This run uses the ASAP7 PDK with modified .lib files. The gates' delay, capacitance and power values were changed, so the results differ from those of the original ASAP7. The other PDK files (.lef, .gds, wire RC) are unchanged.

### src/rtl/jt7759_feeder.sv
`default_nettype none
//============================================================================
// Module   : jt7759_feeder
// Desc     : Host-side streamer for the uPD7759 slave-mode data port. Fetches
//            a byte block from sample ROM into a small prefetch FIFO and
//            writes one byte per drqn request through cs/wrn/dout.
// Revision : 1.0 - initial release
//============================================================================
module jt7759_feeder #(
  parameter int AW       = 17,
  parameter int FIFO_AW  = 2,
  parameter int WR_PULSE = 2
) (
  input  logic          clk,
  input  logic          rstn,
  input  logic          cen,
  input  logic          start,
  input  logic [AW-1:0] start_addr,
  input  logic [AW-1:0] length,
  input  logic          abort,
  output logic          busy,
  output logic          done,
  output logic          rom_cs,
  output logic [AW-1:0] rom_addr,
  input  logic [7:0]    rom_data,
  input  logic          rom_ok,
  input  logic          drqn,
  output logic          cs,
  output logic          wrn,
  output logic [7:0]    dout
);

  localparam int                 DEPTH     = 1 << FIFO_AW;
  localparam int                 SW        = (WR_PULSE > 1) ? $clog2(WR_PULSE) : 1;
  localparam logic [SW-1:0]      STB_LAST  = SW'(WR_PULSE - 1);
  localparam logic [FIFO_AW:0]   FIFO_FULL = {1'b1, {FIFO_AW{1'b0}}};

  typedef enum logic [0:0] {
    ST_IDLE = 1'b0,
    ST_RUN  = 1'b1
  } main_t;

  typedef enum logic [1:0] {
    WR_IDLE = 2'd0,
    WR_STB  = 2'd1,
    WR_END  = 2'd2
  } wr_t;

  main_t              st_q, st_d;
  wr_t                ws_q, ws_d;
  logic [AW-1:0]      rom_addr_q, rom_addr_d;
  logic [AW-1:0]      fetch_left_q, fetch_left_d;
  logic [AW-1:0]      write_left_q, write_left_d;
  logic               drqn_l_q, drqn_l_d;
  logic               req_pend_q, req_pend_d;
  logic               done_q, done_d;
  logic [7:0]         dout_q, dout_d;
  logic [SW-1:0]      stb_cnt_q, stb_cnt_d;
  logic [FIFO_AW-1:0] wr_ptr_q, wr_ptr_d;
  logic [FIFO_AW-1:0] rd_ptr_q, rd_ptr_d;
  logic [FIFO_AW:0]   count_q, count_d;
  logic [7:0]         mem_q [DEPTH];

  logic run;
  logic fifo_full;
  logic fifo_empty;
  logic push;
  logic pop;
  logic drq_fall;

  assign run        = (st_q == ST_RUN);
  assign fifo_full  = (count_q == FIFO_FULL);
  assign fifo_empty = (count_q == '0);
  // The ROM request only depends on registered state, so rom_addr is
  // guaranteed stable for as long as rom_cs waits on rom_ok.
  assign rom_cs     = run && (fetch_left_q != '0) && !fifo_full;
  assign push       = rom_cs && rom_ok;
  assign pop        = (ws_q == WR_END);
  assign drq_fall   = drqn_l_q && !drqn;

  assign busy     = run;
  assign done     = done_q;
  assign rom_addr = rom_addr_q;
  assign cs       = (ws_q == WR_STB);
  assign wrn      = (ws_q != WR_STB);
  assign dout     = dout_q;

  // FIFO storage: written on every accepted ROM byte, contents need no reset
  always_ff @(posedge clk) begin
    if (push) begin
      mem_q[wr_ptr_q] <= rom_data;
    end
  end

  // Next-state for transfer control, fetcher, request detect, writer and FIFO
  always_comb begin
    st_d         = st_q;
    ws_d         = ws_q;
    rom_addr_d   = rom_addr_q;
    fetch_left_d = fetch_left_q;
    write_left_d = write_left_q;
    drqn_l_d     = drqn;
    req_pend_d   = req_pend_q;
    done_d       = 1'b0;
    dout_d       = dout_q;
    stb_cnt_d    = stb_cnt_q;
    wr_ptr_d     = wr_ptr_q;
    rd_ptr_d     = rd_ptr_q;
    count_d      = count_q;

    case (st_q)
      ST_IDLE: begin
        // Requests arriving outside a transfer are not remembered
        req_pend_d = 1'b0;
        ws_d       = WR_IDLE;
        if (start) begin
          rom_addr_d   = start_addr;
          fetch_left_d = length;
          write_left_d = length;
          if (length == '0) begin
            done_d = 1'b1;
          end else begin
            st_d = ST_RUN;
          end
        end
      end

      ST_RUN: begin
        if (push) begin
          rom_addr_d   = rom_addr_q + AW'(1);
          fetch_left_d = fetch_left_q - AW'(1);
          wr_ptr_d     = wr_ptr_q + FIFO_AW'(1);
        end

        // One pending request at most; extra edges merge into it
        req_pend_d = req_pend_q | drq_fall;

        case (ws_q)
          WR_IDLE: begin
            // A byte being pushed this cycle is forwarded straight to dout so
            // a waiting request is served the cycle after the push.
            if (req_pend_q && (!fifo_empty || push)) begin
              ws_d       = WR_STB;
              dout_d     = fifo_empty ? rom_data : mem_q[rd_ptr_q];
              stb_cnt_d  = '0;
              req_pend_d = drq_fall;
            end
          end
          WR_STB: begin
            if (cen) begin
              if (stb_cnt_q == STB_LAST) begin
                ws_d = WR_END;
              end else begin
                stb_cnt_d = stb_cnt_q + SW'(1);
              end
            end
          end
          WR_END: begin
            ws_d         = WR_IDLE;
            rd_ptr_d     = rd_ptr_q + FIFO_AW'(1);
            write_left_d = write_left_q - AW'(1);
            if (write_left_q == AW'(1)) begin
              st_d       = ST_IDLE;
              done_d     = 1'b1;
              req_pend_d = 1'b0;
            end
          end
          default: ws_d = WR_IDLE;
        endcase
      end

      default: st_d = ST_IDLE;
    endcase

    // Simultaneous push and pop leave the occupancy unchanged
    case ({push, pop})
      2'b10:   count_d = count_q + 1'b1;
      2'b01:   count_d = count_q - 1'b1;
      default: count_d = count_q;
    endcase

    // Abort beats everything, including a start in the same cycle; the ROM
    // address is left where the fetcher stopped.
    if (abort) begin
      st_d         = ST_IDLE;
      ws_d         = WR_IDLE;
      rom_addr_d   = rom_addr_q;
      fetch_left_d = '0;
      write_left_d = '0;
      req_pend_d   = 1'b0;
      done_d       = 1'b0;
      dout_d       = dout_q;
      wr_ptr_d     = '0;
      rd_ptr_d     = '0;
      count_d      = '0;
    end
  end

  // State registers with asynchronous active-low reset
  always_ff @(posedge clk or negedge rstn) begin
    if (!rstn) begin
      st_q         <= ST_IDLE;
      ws_q         <= WR_IDLE;
      rom_addr_q   <= '0;
      fetch_left_q <= '0;
      write_left_q <= '0;
      drqn_l_q     <= 1'b1;
      req_pend_q   <= 1'b0;
      done_q       <= 1'b0;
      dout_q       <= '0;
      stb_cnt_q    <= '0;
      wr_ptr_q     <= '0;
      rd_ptr_q     <= '0;
      count_q      <= '0;
    end else begin
      st_q         <= st_d;
      ws_q         <= ws_d;
      rom_addr_q   <= rom_addr_d;
      fetch_left_q <= fetch_left_d;
      write_left_q <= write_left_d;
      drqn_l_q     <= drqn_l_d;
      req_pend_q   <= req_pend_d;
      done_q       <= done_d;
      dout_q       <= dout_d;
      stb_cnt_q    <= stb_cnt_d;
      wr_ptr_q     <= wr_ptr_d;
      rd_ptr_q     <= rd_ptr_d;
      count_q      <= count_d;
    end
  end

endmodule
`default_nettype wire

### config.mk
export PLATFORM = asap7
export DESIGN_NAME = jt7759_feeder
export DESIGN_NICKNAME = d
export VERILOG_FILES = /design/src/rtl/jt7759_feeder.sv
export SDC_FILE = /design/constraint.sdc
export NUM_CORES = 1
export LEC_CHECK = 0
export ABC_AREA = 1
export ABC_CLOCK_PERIOD_IN_PS = 430
export BUFFER_PORTS_ARGS = -buffer_cell BUFx2_ASAP7_75t_R
export CAP_MARGIN = 30
export CORE_MARGIN = 0.5
export CORE_UTILIZATION = 50
export CORNER = TC
export CTS_CLUSTER_DIAMETER = 50
export CTS_CLUSTER_SIZE = 10
export DETAILED_ROUTE_END_ITERATION = 8
export PLACE_DENSITY_LB_ADDON = 0.1
export SYNTH_ARGS = -nofsm -noshare
export SYNTH_HDL_FRONTEND = slang
export SYNTH_SLANG_ARGS = --single-unit
export TC_NLDM_LIB_FILES = /design/modified/asap7sc7p5t_AO_RVT_TT_nldm_211120.lib /design/modified/asap7sc7p5t_INVBUF_RVT_TT_nldm_220122.lib /design/modified/asap7sc7p5t_OA_RVT_TT_nldm_211120.lib /design/modified/asap7sc7p5t_SIMPLE_RVT_TT_nldm_211120.lib /design/modified/asap7sc7p5t_SEQ_RVT_TT_nldm_220123.lib
export TNS_END_PERCENT = 10
### constraint.sdc
# times in ps, capacitances in fF
create_clock -name clk -period 430 [get_ports clk]
set_clock_uncertainty 10 [all_clocks]
set_input_delay 64.5 -clock clk [delete_from_list [all_inputs] [get_ports clk]]
set_output_delay 64.5 -clock clk [all_outputs]
set_load 5 [all_outputs]
### asap7_excerpts/config.mk
# Excerpt of asap7/config.mk
# A value set with ?= is a default, which the design's own settings replace.
export DONT_USE_CELLS          = *x1p*_ASAP7* *xp*_ASAP7*
export DONT_USE_CELLS          += SDF* ICG*
export IO_PLACER_H             ?= M4
export IO_PLACER_V             ?= M5
export MIN_ROUTING_LAYER       ?= M2
export MIN_CLK_ROUTING_LAYER   ?= M4
export MAX_ROUTING_LAYER       ?= M7
### asap7_excerpts/tech.lef
# Excerpt of asap7/lef/asap7_tech_1x_201209.lef
LAYER M1
  TYPE ROUTING ;
  DIRECTION VERTICAL ;
  PITCH 0.036 ;
  WIDTH 0.018 ;
END M1
LAYER M2
  TYPE ROUTING ;
  DIRECTION HORIZONTAL ;
  WIDTH 0.018 ;
  PITCH 0.045 0.036 ;
END M2
LAYER M3
  TYPE ROUTING ;
  DIRECTION VERTICAL ;
  PITCH 0.036 ;
  WIDTH 0.018 ;
END M3
LAYER M4
  TYPE ROUTING ;
  DIRECTION HORIZONTAL ;
  PITCH 0.048 ;
  WIDTH 0.024 ;
END M4
LAYER M5
  TYPE ROUTING ;
  DIRECTION VERTICAL ;
  PITCH 0.048 ;
  WIDTH 0.024 ;
END M5
LAYER M6
  TYPE ROUTING ;
  DIRECTION HORIZONTAL ;
  PITCH 0.064 ;
  WIDTH 0.032 ;
END M6
LAYER M7
  TYPE ROUTING ;
  DIRECTION VERTICAL ;
  PITCH 0.064 ;
  WIDTH 0.032 ;
  TYPE ROUTING ;
  DIRECTION VERTICAL ;
END M7
# Excerpt of asap7/lef/asap7sc7p5t_28_R_1x_220121a.lef
SITE asap7sc7p5t
  CLASS CORE ;
  SIZE 0.054 BY 0.270 ;
END asap7sc7p5t
### asap7_excerpts/setRC.tcl
# Excerpt of asap7/setRC.tcl
# Resistance in kohm and capacitance in fF, per um of wire. Final timing uses extracted values instead.
set_layer_rc -layer M2 -resistance 4.62311E-02 -capacitance 1.84542E-01
set_layer_rc -layer M3 -resistance 3.63251E-02 -capacitance 1.53955E-01
set_layer_rc -layer M4 -resistance 2.03083E-02 -capacitance 1.89434E-01
set_layer_rc -layer M5 -resistance 1.93005E-02 -capacitance 1.71593E-01
set_layer_rc -layer M6 -resistance 1.18619E-02 -capacitance 1.76146E-01
set_layer_rc -layer M7 -resistance 1.25311E-02 -capacitance 1.47030E-01
set_wire_rc -signal -resistance 3.23151E-02 -capacitance 1.73323E-01
set_wire_rc -clock -resistance 5.13971E-02 -capacitance 1.44549E-01
### asap7_excerpts/modified/cells.lib
/* modified .lib (not the original values) */
/* An excerpt, not the whole library; the values are the modified ones that the flow read. Cells:
   for some kinds of gate, the type with the most total area after synthesis. It also covers part of
   the worst setup path after synthesis. Delay tables are given for some arcs of that path, cut to
   the rows and columns near its slews and loads. Further tables are examples, with their first few
   index points only. Units and nominal conditions, the same in each file, are given once.
   Everything else is left out. */
/* /design/modified/asap7sc7p5t_AO_RVT_TT_nldm_211120.lib (modified) */
library (asap7sc7p5t_AO_RVT_TT_nldm_211120) {
  delay_model : table_lookup;
  capacitive_load_unit (1,ff);
  leakage_power_unit : "1pW";
  time_unit : "1ps";
  voltage_unit : "1V";
  nom_voltage : 0.7;
  lu_table_template (delay_template_7x7_x1) {
    variable_1 : input_net_transition;
    variable_2 : total_output_net_capacitance;
  }
  power_lut_template (power_template_7x7_x1) {
    variable_1 : input_transition_time;
    variable_2 : total_output_net_capacitance;
  }
  cell (AO21x1_ASAP7_75t_R) {
    area : 0.08748;
    leakage_power () {
      value : 95.8531;
    }
    pin (Y) {
      direction : output;
      function : "(A1 * A2) + (B)";
      internal_power () {
        related_pin : "B";
        when : "(!A1 * !A2)";
        rise_power (power_template_7x7_x1) {
          index_1 ("5, 10, 20");
          index_2 ("0.72, 1.44");
          values ( \
            "0.0555896, 0.0578193", \
            "0.0533016, 0.0554053", \
            "0.0510598, 0.0528328" \
          );
        }
      }
    }
    pin (A1) {
      direction : input;
      capacitance : 0.617188;
      rise_capacitance : 0.617188;
      fall_capacitance : 0.607702;
    }
    pin (A2) {
      direction : input;
      capacitance : 0.632722;
      rise_capacitance : 0.632722;
      fall_capacitance : 0.632267;
    }
    pin (B) {
      direction : input;
      capacitance : 0.633518;
      rise_capacitance : 0.626606;
      fall_capacitance : 0.633518;
    }
  }
  cell (AOI21x1_ASAP7_75t_R) {
    area : 0.11664;
    pin (Y) {
      direction : output;
      function : "(!A1 * !B) + (!A2 * !B)";
      timing () {
        related_pin : "A2";
        timing_sense : negative_unate;
        timing_type : combinational;
        cell_rise (delay_template_7x7_x1) {
          index_1 ("5, 10, 20, 40");
          index_2 ("5.76, 11.52");
          values ( \
            "18.2061, 31.7908", \
            "19.0803, 32.6698", \
            "20.7368, 34.3245", \
            "23.9857, 37.5831" \
          );
        }
      }
    }
    pin (A1) {
      direction : input;
      capacitance : 1.2349;
      rise_capacitance : 1.2197;
      fall_capacitance : 1.2349;
    }
    pin (A2) {
      direction : input;
      capacitance : 1.06925;
      rise_capacitance : 1.06925;
      fall_capacitance : 1.06834;
    }
    pin (B) {
      direction : input;
      capacitance : 1.25915;
      rise_capacitance : 1.25915;
      fall_capacitance : 1.25696;
    }
  }
}
/* /design/modified/asap7sc7p5t_INVBUF_RVT_TT_nldm_220122.lib (modified) */
library (asap7sc7p5t_INVBUF_RVT_TT_nldm_211120) {
  lu_table_template (delay_template_7x7_x1) {
    variable_1 : input_net_transition;
    variable_2 : total_output_net_capacitance;
  }
  cell (BUFx2_ASAP7_75t_R) {
    area : 0.0729;
    leakage_power () {
      value : 106.412;
    }
    pin (Y) {
      direction : output;
      function : "A";
    }
    pin (A) {
      direction : input;
      capacitance : 0.550307;
      rise_capacitance : 0.550307;
      fall_capacitance : 0.550257;
    }
  }
  cell (BUFx6f_ASAP7_75t_R) {
    area : 0.1458;
    pin (Y) {
      direction : output;
      function : "A";
      timing () {
        related_pin : "A";
        timing_sense : positive_unate;
        timing_type : combinational;
        cell_fall (delay_template_7x7_x1) {
          index_1 ("10, 20");
          index_2 ("11.52, 23.04");
          values ( \
            "20.3851, 26.1656", \
            "23.4322, 29.1989" \
          );
        }
      }
    }
    pin (A) {
      direction : input;
      capacitance : 1.23896;
      rise_capacitance : 1.23774;
      fall_capacitance : 1.23896;
    }
  }
  cell (INVx1_ASAP7_75t_R) {
    area : 0.04374;
    leakage_power () {
      value : 41.4386;
    }
    pin (Y) {
      direction : output;
      function : "!A";
    }
    pin (A) {
      direction : input;
      capacitance : 0.824504;
      rise_capacitance : 0.824504;
      fall_capacitance : 0.824131;
    }
  }
  cell (INVx8_ASAP7_75t_R) {
    area : 0.1458;
    pin (Y) {
      direction : output;
      function : "!A";
      timing () {
        related_pin : "A";
        timing_sense : negative_unate;
        timing_type : combinational;
        cell_rise (delay_template_7x7_x1) {
          index_1 ("10, 20");
          index_2 ("5.76, 11.52");
          values ( \
            "6.83705, 9.19062", \
            "8.99573, 12.0389" \
          );
        }
      }
    }
    pin (A) {
      direction : input;
      capacitance : 6.13206;
      rise_capacitance : 6.13206;
      fall_capacitance : 6.12847;
    }
  }
}
/* /design/modified/asap7sc7p5t_OA_RVT_TT_nldm_211120.lib (modified) */
library (asap7sc7p5t_OA_RVT_TT_nldm_211120) {
  lu_table_template (delay_template_7x7_x1) {
    variable_1 : input_net_transition;
    variable_2 : total_output_net_capacitance;
  }
  cell (OA21x2_ASAP7_75t_R) {
    area : 0.10206;
    leakage_power () {
      value : 160.04;
    }
    pin (Y) {
      direction : output;
      function : "(A1 * B) + (A2 * B)";
      timing () {
        related_pin : "A1";
        timing_sense : positive_unate;
        timing_type : combinational;
        cell_rise (delay_template_7x7_x1) {
          index_1 ("5, 10, 20");
          index_2 ("1.44, 2.88");
          values ( \
            "24.4005, 28.6667", \
            "26.1599, 30.4232", \
            "29.9892, 34.1879" \
          );
        }
      }
    }
    pin (A1) {
      direction : input;
      capacitance : 0.771011;
      rise_capacitance : 0.760532;
      fall_capacitance : 0.771011;
    }
    pin (A2) {
      direction : input;
      capacitance : 0.812998;
      rise_capacitance : 0.811654;
      fall_capacitance : 0.812998;
    }
    pin (B) {
      direction : input;
      capacitance : 0.795989;
      rise_capacitance : 0.795989;
      fall_capacitance : 0.785504;
    }
  }
}
/* /design/modified/asap7sc7p5t_SIMPLE_RVT_TT_nldm_211120.lib (modified) */
library (asap7sc7p5t_SIMPLE_RVT_TT_nldm_211120) {
  lu_table_template (delay_template_7x7_x1) {
    variable_1 : input_net_transition;
    variable_2 : total_output_net_capacitance;
  }
  power_lut_template (power_template_7x7_x1) {
    variable_1 : input_transition_time;
    variable_2 : total_output_net_capacitance;
  }
  cell (AND2x2_ASAP7_75t_R) {
    area : 0.08748;
    leakage_power () {
      value : 64.408;
    }
    pin (Y) {
      direction : output;
      function : "(A * B)";
      timing () {
        related_pin : "A";
        timing_sense : positive_unate;
        timing_type : combinational;
        cell_rise (delay_template_7x7_x1) {
          index_1 ("5, 10");
          index_2 ("1.44, 2.88");
          values ( \
            "19.8178, 23.4722", \
            "21.0531, 24.6965" \
          );
        }
      }
    }
    pin (A) {
      direction : input;
      capacitance : 0.671823;
      rise_capacitance : 0.671823;
      fall_capacitance : 0.653443;
    }
    pin (B) {
      direction : input;
      capacitance : 0.731588;
      rise_capacitance : 0.731175;
      fall_capacitance : 0.731588;
    }
  }
  cell (NAND2x1_ASAP7_75t_R) {
    area : 0.08748;
    leakage_power () {
      value : 70.2513;
    }
    pin (Y) {
      direction : output;
      function : "(!A) + (!B)";
      internal_power () {
        related_pin : "B";
        rise_power (power_template_7x7_x1) {
          index_1 ("5, 10");
          index_2 ("0.72, 1.44");
          values ( \
            "0.127971, 0.133061", \
            "0.122936, 0.126925" \
          );
        }
      }
    }
    pin (A) {
      direction : input;
      capacitance : 1.00999;
      rise_capacitance : 1.00999;
      fall_capacitance : 0.97305;
    }
    pin (B) {
      direction : input;
      capacitance : 1.01014;
      rise_capacitance : 1.00862;
      fall_capacitance : 1.01014;
    }
  }
  cell (NAND2x2_ASAP7_75t_R) {
    area : 0.1458;
    pin (Y) {
      direction : output;
      function : "(!A) + (!B)";
      timing () {
        related_pin : "A";
        timing_sense : negative_unate;
        timing_type : combinational;
        cell_rise (delay_template_7x7_x1) {
          index_1 ("10, 20, 40, 80");
          index_2 ("1.44, 2.88, 5.76");
          values ( \
            "7.56095, 9.44761, 13.1607", \
            "9.85704, 11.7747, 15.4576", \
            "13.35, 15.9285, 20.2142", \
            "18.2089, 21.8492, 27.6232" \
          );
        }
      }
    }
    pin (A) {
      direction : input;
      capacitance : 1.96049;
      rise_capacitance : 1.96049;
      fall_capacitance : 1.88449;
    }
    pin (B) {
      direction : input;
      capacitance : 2.08031;
      rise_capacitance : 2.0789;
      fall_capacitance : 2.08031;
    }
  }
  cell (NOR2x1_ASAP7_75t_R) {
    area : 0.08748;
    leakage_power () {
      value : 51.6996;
    }
    pin (Y) {
      direction : output;
      function : "(!A * !B)";
    }
    pin (A) {
      direction : input;
      capacitance : 1.39189;
      rise_capacitance : 1.3396;
      fall_capacitance : 1.39189;
    }
    pin (B) {
      direction : input;
      capacitance : 1.41388;
      rise_capacitance : 1.41388;
      fall_capacitance : 1.41045;
    }
  }
  cell (NOR2x2_ASAP7_75t_R) {
    area : 0.1458;
    pin (Y) {
      direction : output;
      function : "(!A * !B)";
      timing () {
        related_pin : "A";
        timing_sense : negative_unate;
        timing_type : combinational;
        cell_fall (delay_template_7x7_x1) {
          index_1 ("5, 10, 20, 40");
          index_2 ("1.44, 2.88");
          values ( \
            "8.14939, 10.4583", \
            "9.71636, 12.0025", \
            "12.6354, 15.2762", \
            "16.7893, 20.3766" \
          );
        }
      }
    }
    pin (A) {
      direction : input;
      capacitance : 2.6838;
      rise_capacitance : 2.58907;
      fall_capacitance : 2.6838;
    }
    pin (B) {
      direction : input;
      capacitance : 2.85065;
      rise_capacitance : 2.85065;
      fall_capacitance : 2.84049;
    }
  }
  cell (OR3x1_ASAP7_75t_R) {
    area : 0.08748;
    leakage_power () {
      value : 54.3326;
    }
    pin (Y) {
      direction : output;
      function : "(A) + (B) + (C)";
      timing () {
        related_pin : "A";
        timing_sense : positive_unate;
        timing_type : combinational;
        cell_fall (delay_template_7x7_x1) {
          index_1 ("20, 40, 80");
          index_2 ("0.72, 1.44, 2.88");
          values ( \
            "26.3938, 29.5862, 34.8495", \
            "31.264, 34.5286, 39.8488", \
            "38.5337, 41.8759, 47.3465" \
          );
        }
      }
    }
    pin (A) {
      direction : input;
      capacitance : 0.573764;
      rise_capacitance : 0.573764;
      fall_capacitance : 0.57173;
    }
    pin (B) {
      direction : input;
      capacitance : 0.53647;
      rise_capacitance : 0.525491;
      fall_capacitance : 0.53647;
    }
    pin (C) {
      direction : input;
      capacitance : 0.536748;
      rise_capacitance : 0.524744;
      fall_capacitance : 0.536748;
    }
  }
  cell (TIEHIx1_ASAP7_75t_R) {
    area : 0.04374;
    leakage_power () {
      value : 0.517331;
    }
    pin (H) {
      direction : output;
      function : "1";
    }
  }
  cell (XOR2x2_ASAP7_75t_R) {
    area : 0.16038;
    leakage_power () {
      value : 222.544;
    }
    pin (Y) {
      direction : output;
      function : "(A * !B) + (!A * B)";
      timing () {
        related_pin : "A";
        timing_sense : positive_unate;
        timing_type : combinational;
        when : "!B";
        cell_rise (delay_template_7x7_x1) {
          index_1 ("5, 10");
          index_2 ("1.44, 2.88, 5.76");
          values ( \
            "17.47, 20.4328, 25.5106", \
            "18.3848, 21.3456, 26.4234" \
          );
        }
      }
    }
    pin (A) {
      direction : input;
      capacitance : 0.90242;
      rise_capacitance : 0.822364;
      fall_capacitance : 0.90242;
    }
    pin (B) {
      direction : input;
      capacitance : 0.95259;
      rise_capacitance : 0.95259;
      fall_capacitance : 0.94505;
    }
  }
}
/* /design/modified/asap7sc7p5t_SEQ_RVT_TT_nldm_220123.lib (modified) */
library (asap7sc7p5t_SEQ_RVT_TT_nldm_220123) {
  lu_table_template (delay_template_7x7) {
    variable_1 : input_net_transition;
    variable_2 : total_output_net_capacitance;
  }
  power_lut_template (passive_power_template_7x1) {
    variable_1 : input_transition_time;
  }
  cell (DFFASRHQNx1_ASAP7_75t_R) {
    area : 0.37908;
    leakage_power () {
      value : 161.591;
    }
    pin (QN) {
      direction : output;
      function : "IQN";
      timing () {
        related_pin : "CLK";
        timing_sense : non_unate;
        timing_type : rising_edge;
        cell_fall (delay_template_7x7) {
          index_1 ("5, 10, 20");
          index_2 ("2.88, 5.76");
          values ( \
            "67.8883, 81.4518", \
            "69.6349, 83.1982", \
            "73.0293, 86.5951" \
          );
        }
      }
    }
    pin (CLK) {
      direction : input;
      capacitance : 0.462899;
      rise_capacitance : 0.462899;
      fall_capacitance : 0.461096;
      internal_power () {
        when : "(!D * !RESETN * !SETN * !QN)";
        rise_power (passive_power_template_7x1) {
          index_1 ("5, 10, 20");
          values ( \
            "0.18691, 0.184876, 0.18146" \
          );
        }
      }
    }
    pin (D) {
      direction : input;
      capacitance : 0.561679;
      rise_capacitance : 0.561679;
      fall_capacitance : 0.558755;
    }
    pin (RESETN) {
      direction : input;
      capacitance : 0.73979;
      rise_capacitance : 0.73979;
      fall_capacitance : 0.737324;
    }
    pin (SETN) {
      direction : input;
      capacitance : 1.07945;
      rise_capacitance : 1.07724;
      fall_capacitance : 1.07945;
    }
    ff (IQN,IQNN) {
      clear : "!SETN";
      clocked_on : "CLK";
      next_state : "!D";
      preset : "!RESETN";
    }
  }
}
Results with the modified .lib:
# ---- Use of the excerpt's cells after synthesis
# cell count total_area_um2
set synth_cells_by_type {}
lappend synth_cells_by_type {DFFASRHQNx1 73 27.673}
lappend synth_cells_by_type {NAND2x1 198 17.321}
lappend synth_cells_by_type {AO21x1 94 8.223}
lappend synth_cells_by_type {INVx1 140 6.124}
lappend synth_cells_by_type {AOI21x1 37 4.316}
lappend synth_cells_by_type {NOR2x1 47 4.112}
lappend synth_cells_by_type {XOR2x2 22 3.528}
lappend synth_cells_by_type {NAND2x2 21 3.062}
lappend synth_cells_by_type {BUFx2 21 1.531}
lappend synth_cells_by_type {OR3x1 16 1.400}
lappend synth_cells_by_type {OA21x2 12 1.225}
lappend synth_cells_by_type {AND2x2 13 1.137}
lappend synth_cells_by_type {BUFx6f 3 0.437}
lappend synth_cells_by_type {INVx8 2 0.292}
lappend synth_cells_by_type {NOR2x2 2 0.292}
lappend synth_cells_by_type {TIEHIx1 1 0.044}
lappend synth_cells_by_type {{types not in the excerpt (17)} 137 21.987}
lappend synth_cells_by_type {{all cells} 839 102.702}

# ---- Cell delays on the worst setup path before layout
# OpenSTA, ideal clock, no wires.
dict set report synth_launch {
  path_type {register to register}
  launch_clock_arrival_ps 0.0
}
# cell pins edges input_slew_ps load_cap_fF cell_delay_ps out_arrival_ps
set synth_path_arcs {}
lappend synth_path_arcs {DFFASRHQNx1 CLK->QN rise->fall 0.0 4.89 75.6 75.6}
lappend synth_path_arcs {NAND2x2 A->Y fall->rise 51.4 3.68 18.9 94.5}
lappend synth_path_arcs {NOR2x2 B->Y rise->fall 20.4 5.43 18.2 112.7}
lappend synth_path_arcs {NAND2x2 A->Y fall->rise 23.6 4.24 14.3 127.0}
lappend synth_path_arcs {NOR2x2 A->Y rise->fall 17.5 1.89 12.7 139.7}
lappend synth_path_arcs {AOI21x1 A2->Y fall->rise 12.8 10.52 30.8 170.5}
lappend synth_path_arcs {NAND2x2 B->Y rise->fall 59.1 7.61 19.0 189.5}
lappend synth_path_arcs {OR3x1 A->Y fall->fall 23.6 1.24 29.6 219.1}
lappend synth_path_arcs {BUFx6f A->Y fall->fall 14.1 14.21 23.0 242.1}
lappend synth_path_arcs {INVx8 A->Y fall->rise 17.9 8.07 9.7 251.8}
lappend synth_path_arcs {NAND2x1 B->Y rise->fall 11.2 2.08 7.9 259.6}
lappend synth_path_arcs {NAND2x2 B->Y fall->rise 10.7 0.56 5.4 265.1}
dict set report synth_capture {
  t_arrival_ps 265.1
  required_ps 406.3
  slack_ps 141.3
}

Results with the modified .lib:
==> impl_results.md <==
- Clock tree buffer depth: 2
- Post-layout util: 56.89%
- Clock transition at path regs: 25 ps
- Routed len/inst: between 1.5 and 2 um
- DR DRC count: 0
- Cts hold-fix bufs: 2
- Syn avg cell area: around 0.12 um2
- Port bufs: just under 80
- First-pass GRT wire length: approximately 3100 um
- Starting Density: between 50% and 60%
- Die W: between 15 and 20 um
- Syn-to-layout area delta: 10.87%
- Clock sink count: roughly 110
- Worst slew margin: about half
- Nets: between 1000 and 1500
- Via/cell ratio: about 6.5
- Reg-to-reg endpoint: mem_q[2][2]
- Setup Slack @ Placement: around 89 ps
- HP Class: in2reg
- Core area: 200.2 um2
- Total grt overflow: 0
- Critical path class: reg2out
- Max-slew violations: 0
- M4 usage: between 2 and 2.5%
- Final Critical Period: about 360 ps
- Largest net degree at the start of global routing: 56
- CTS root buf: BUFx4
- Slack of the critical path: 70.02 ps
- WHS Path Cells: 3
- Synth Cell Area: ~100 um2
- HP Start: start_addr[15]
- R2R Setup Slk: roughly 87 ps
- Cell family with most CP delay: buffers and inverters
- Fraction of layout cells with a size suffix above 1: around a fifth
- Overall Power: ~0.85 mW
- Maxcap violations: 0
- Final setup violating endpoints: 0
- Cells after DPL: approximately 1100
- Worst path buffer plus inverter count: 3
- DR pass1 iterations: 4
- Setup bufs post-CTS: 0
- 1st-iter DRT viols: approximately 130
- Final instance area: approximately 110 um2
- Std-Cell Rows: 52
- FF-to-FF path depth: 10
- Setup_tns: 0 ps
- Slowest cell delay on critical path: slightly above 100 ps
- CP Capture Type: output pin
- Startpoint Class: flip-flop
- Post-Syn Instances: roughly 840
- M3 GRT Util: a little over a fifth
- Hold endpoint: rom_addr[15]
- Seq/Total Area, Yosys: 36.03%
- Final WL: ~1900 um
- Fmax achieved: around 2.8 GHz
- Worst-path cell chain: INVx1 -> BUFx3 -> BUFx2
- H-Tree Depth: 3
- GRT Max-Usage Layer: M2
- Vias in the first global route: approximately 6500
- Total number of vias: 7057
- Yosys reg bits: 105
- Placed Instance Area: between 100 and 150 um2
- Die ar.: between 200 and 250 um2
- Leak pwr: about 57 nW
- Synth warn: 1
- Diodes inserted: 0
- Maximum vdd drop: 2785 uV
- Hpwl dp: 1470 um
- IO Pins: between 70 and 80
- Fillcell total: approximately 1200
- Status: finished clean
- Worst Max-Slew Pin Slew: roughly 160 ps
- CP max-delay cell: DFFASRHQNx1
- Resize count post-CTS: 0
- Final Hold Fails: 0
- R2R Path Start: fetch_left_q[2]
- CTS buffer count: 9
- CTS tree: done
- Routability Congestion: 0.5601
- Critical Path RT: between 300 and 400 ps
- Final Non-Filler Cells: ~1100
- RSZ-0062 raised after global routing: no
- PwrDens: ~7500 nW/um2
- Fin Hold WS: around 7.3 ps
- Grt M2 use: between 20% and 30%
- Tcrit/Tclk final: 83.72%
- Clock Latency Late Sink: just under 60 ps
- GRT Resource Usage Total: between 10% and 20%
- Crit path DAT: 285 ps
- Post-route ant nets: 0
- Die Ht: ~15 um
- Critical Path Fanout Max: 33
- Unique masters post-synth: 33
-- where the power goes --
part	leakage, nW	internal [mW]	switching [mW]	total [mW]
sequential	10.7	0.232	0.0530	0.285
clock	1.58	0.0635	0.0979	0.161
combinational	45.0	0.131	0.273	0.405
total	57.3	0.427	0.424	0.851
-- synthesized netlist by cell type (all sizes together) --
cell,number,area [um2]
AO21,94,8.223
DFFHQN,32,9.331
TIEHI,1,0.04374
AND3,8,0.6998
DFFASRHQN,73,27.67
AO31,7,1.633
BUF,38,3.193
AOI211,2,0.3499
INV,149,6.823
AND2,13,1.137
OR2,3,0.2624
OAI21,8,0.9331
XOR2,22,3.528
OR4,5,0.5103
NAND2,219,20.38
AOI21,37,4.316
AO32,27,3.149
OR5,2,0.2333
XNOR2,3,0.4811
NOR3,2,0.3208
OR3,16,1.400
NAND3,7,1.123
AO22,7,0.9185
OA21,12,1.225
OA211,1,0.1166
AOI22,2,0.2916
NOR2,49,4.403
-- worst reg2reg max path, stage by stage, from the launching register on --
cell,delay [ps]
DFFASRHQNx1,86
NAND2x2,20
NOR2x2,19
NAND2x2,15
NOR2x2,14
AOI21x1,21
NAND2x2,25
OR3x1,77
INVx8,26
NAND2x1,12
NAND2x2,6
-- worst max-delay path by stage --
stage                         start           to  slack, ps  depth (start not counted)
global placement    fetch_left_q[2]  mem_q[2][3]         95                         10
detailed placement  fetch_left_q[2]  mem_q[2][6]         89                         10
CTS                            busy         busy         68                          3
finish                         busy         busy         70                          3
global route                   busy         busy         58                          3
floorplan           fetch_left_q[2]  mem_q[0][0]        141                         11
-- layer usage --
layer | part of all wire [%] | wire length [um]
M2 | 41 | 796
M7 | 0 | 0
M5 | 1.6 | 31
M6 | 0 | 0
M4 | 7.1 | 137
M3 | 50 | 970
-- area by class of cell --
| type | count | area (um2) | share of cell area (%) |
|---|---|---|---|
| sequential | 105 | 37.00 | 32.50 |
| inverter | 149 | 6.823 | 5.992 |
| tap | 104 | 3.033 | 2.663 |
| clock buffer | 12 | 1.414 | 1.242 |
| tie | 73 | 3.193 | 2.804 |
| clock inverter | 4 | 0.2624 | 0.2305 |
| multi-input combinational | 546 | 55.64 | 48.86 |
| timing repair buffer | 87 | 6.503 | 5.711 |
-- placed cells by master, fill, tap and decap left out, types with 10 or more instances in the layout --
master,instances
NAND2x1,198
INVx1,140
AO21x1,94
BUFx2,80
DFFASRHQNx1,73
TIEHIx1,73
NOR2x1,47
AOI21x1,37
DFFHQNx1,32
AO32x1,27
XOR2x2,22
NAND2x2,21
OR3x1,16
AND2x2,13
OA21x2,12
INVx2,10
-- kinds of logic after synthesis --
family          count (synthesis)  share of synthesized area, %
other cells                     1                       0.04259
flops                         105                         36.03
buf+inv                       187                         9.753
xor+xnor                       25                         3.904
simple gates                  324                         29.67
compound gates                197                         20.60
-- state kept, by name, indices dropped and copies added, names as in the netlist --
signal	cells
rom_addr	17
fetch_left_q	17
wr_ptr_q	2
count_q	3
stb_cnt_q	1
write_left_q	17
mem_q	32
done	1
req_pend_q	1
dout	8
ws_q	2
rd_ptr_q	2
drqn_l_q	1
busy	1
Note: power is estimated with default switching activity, not from simulation.
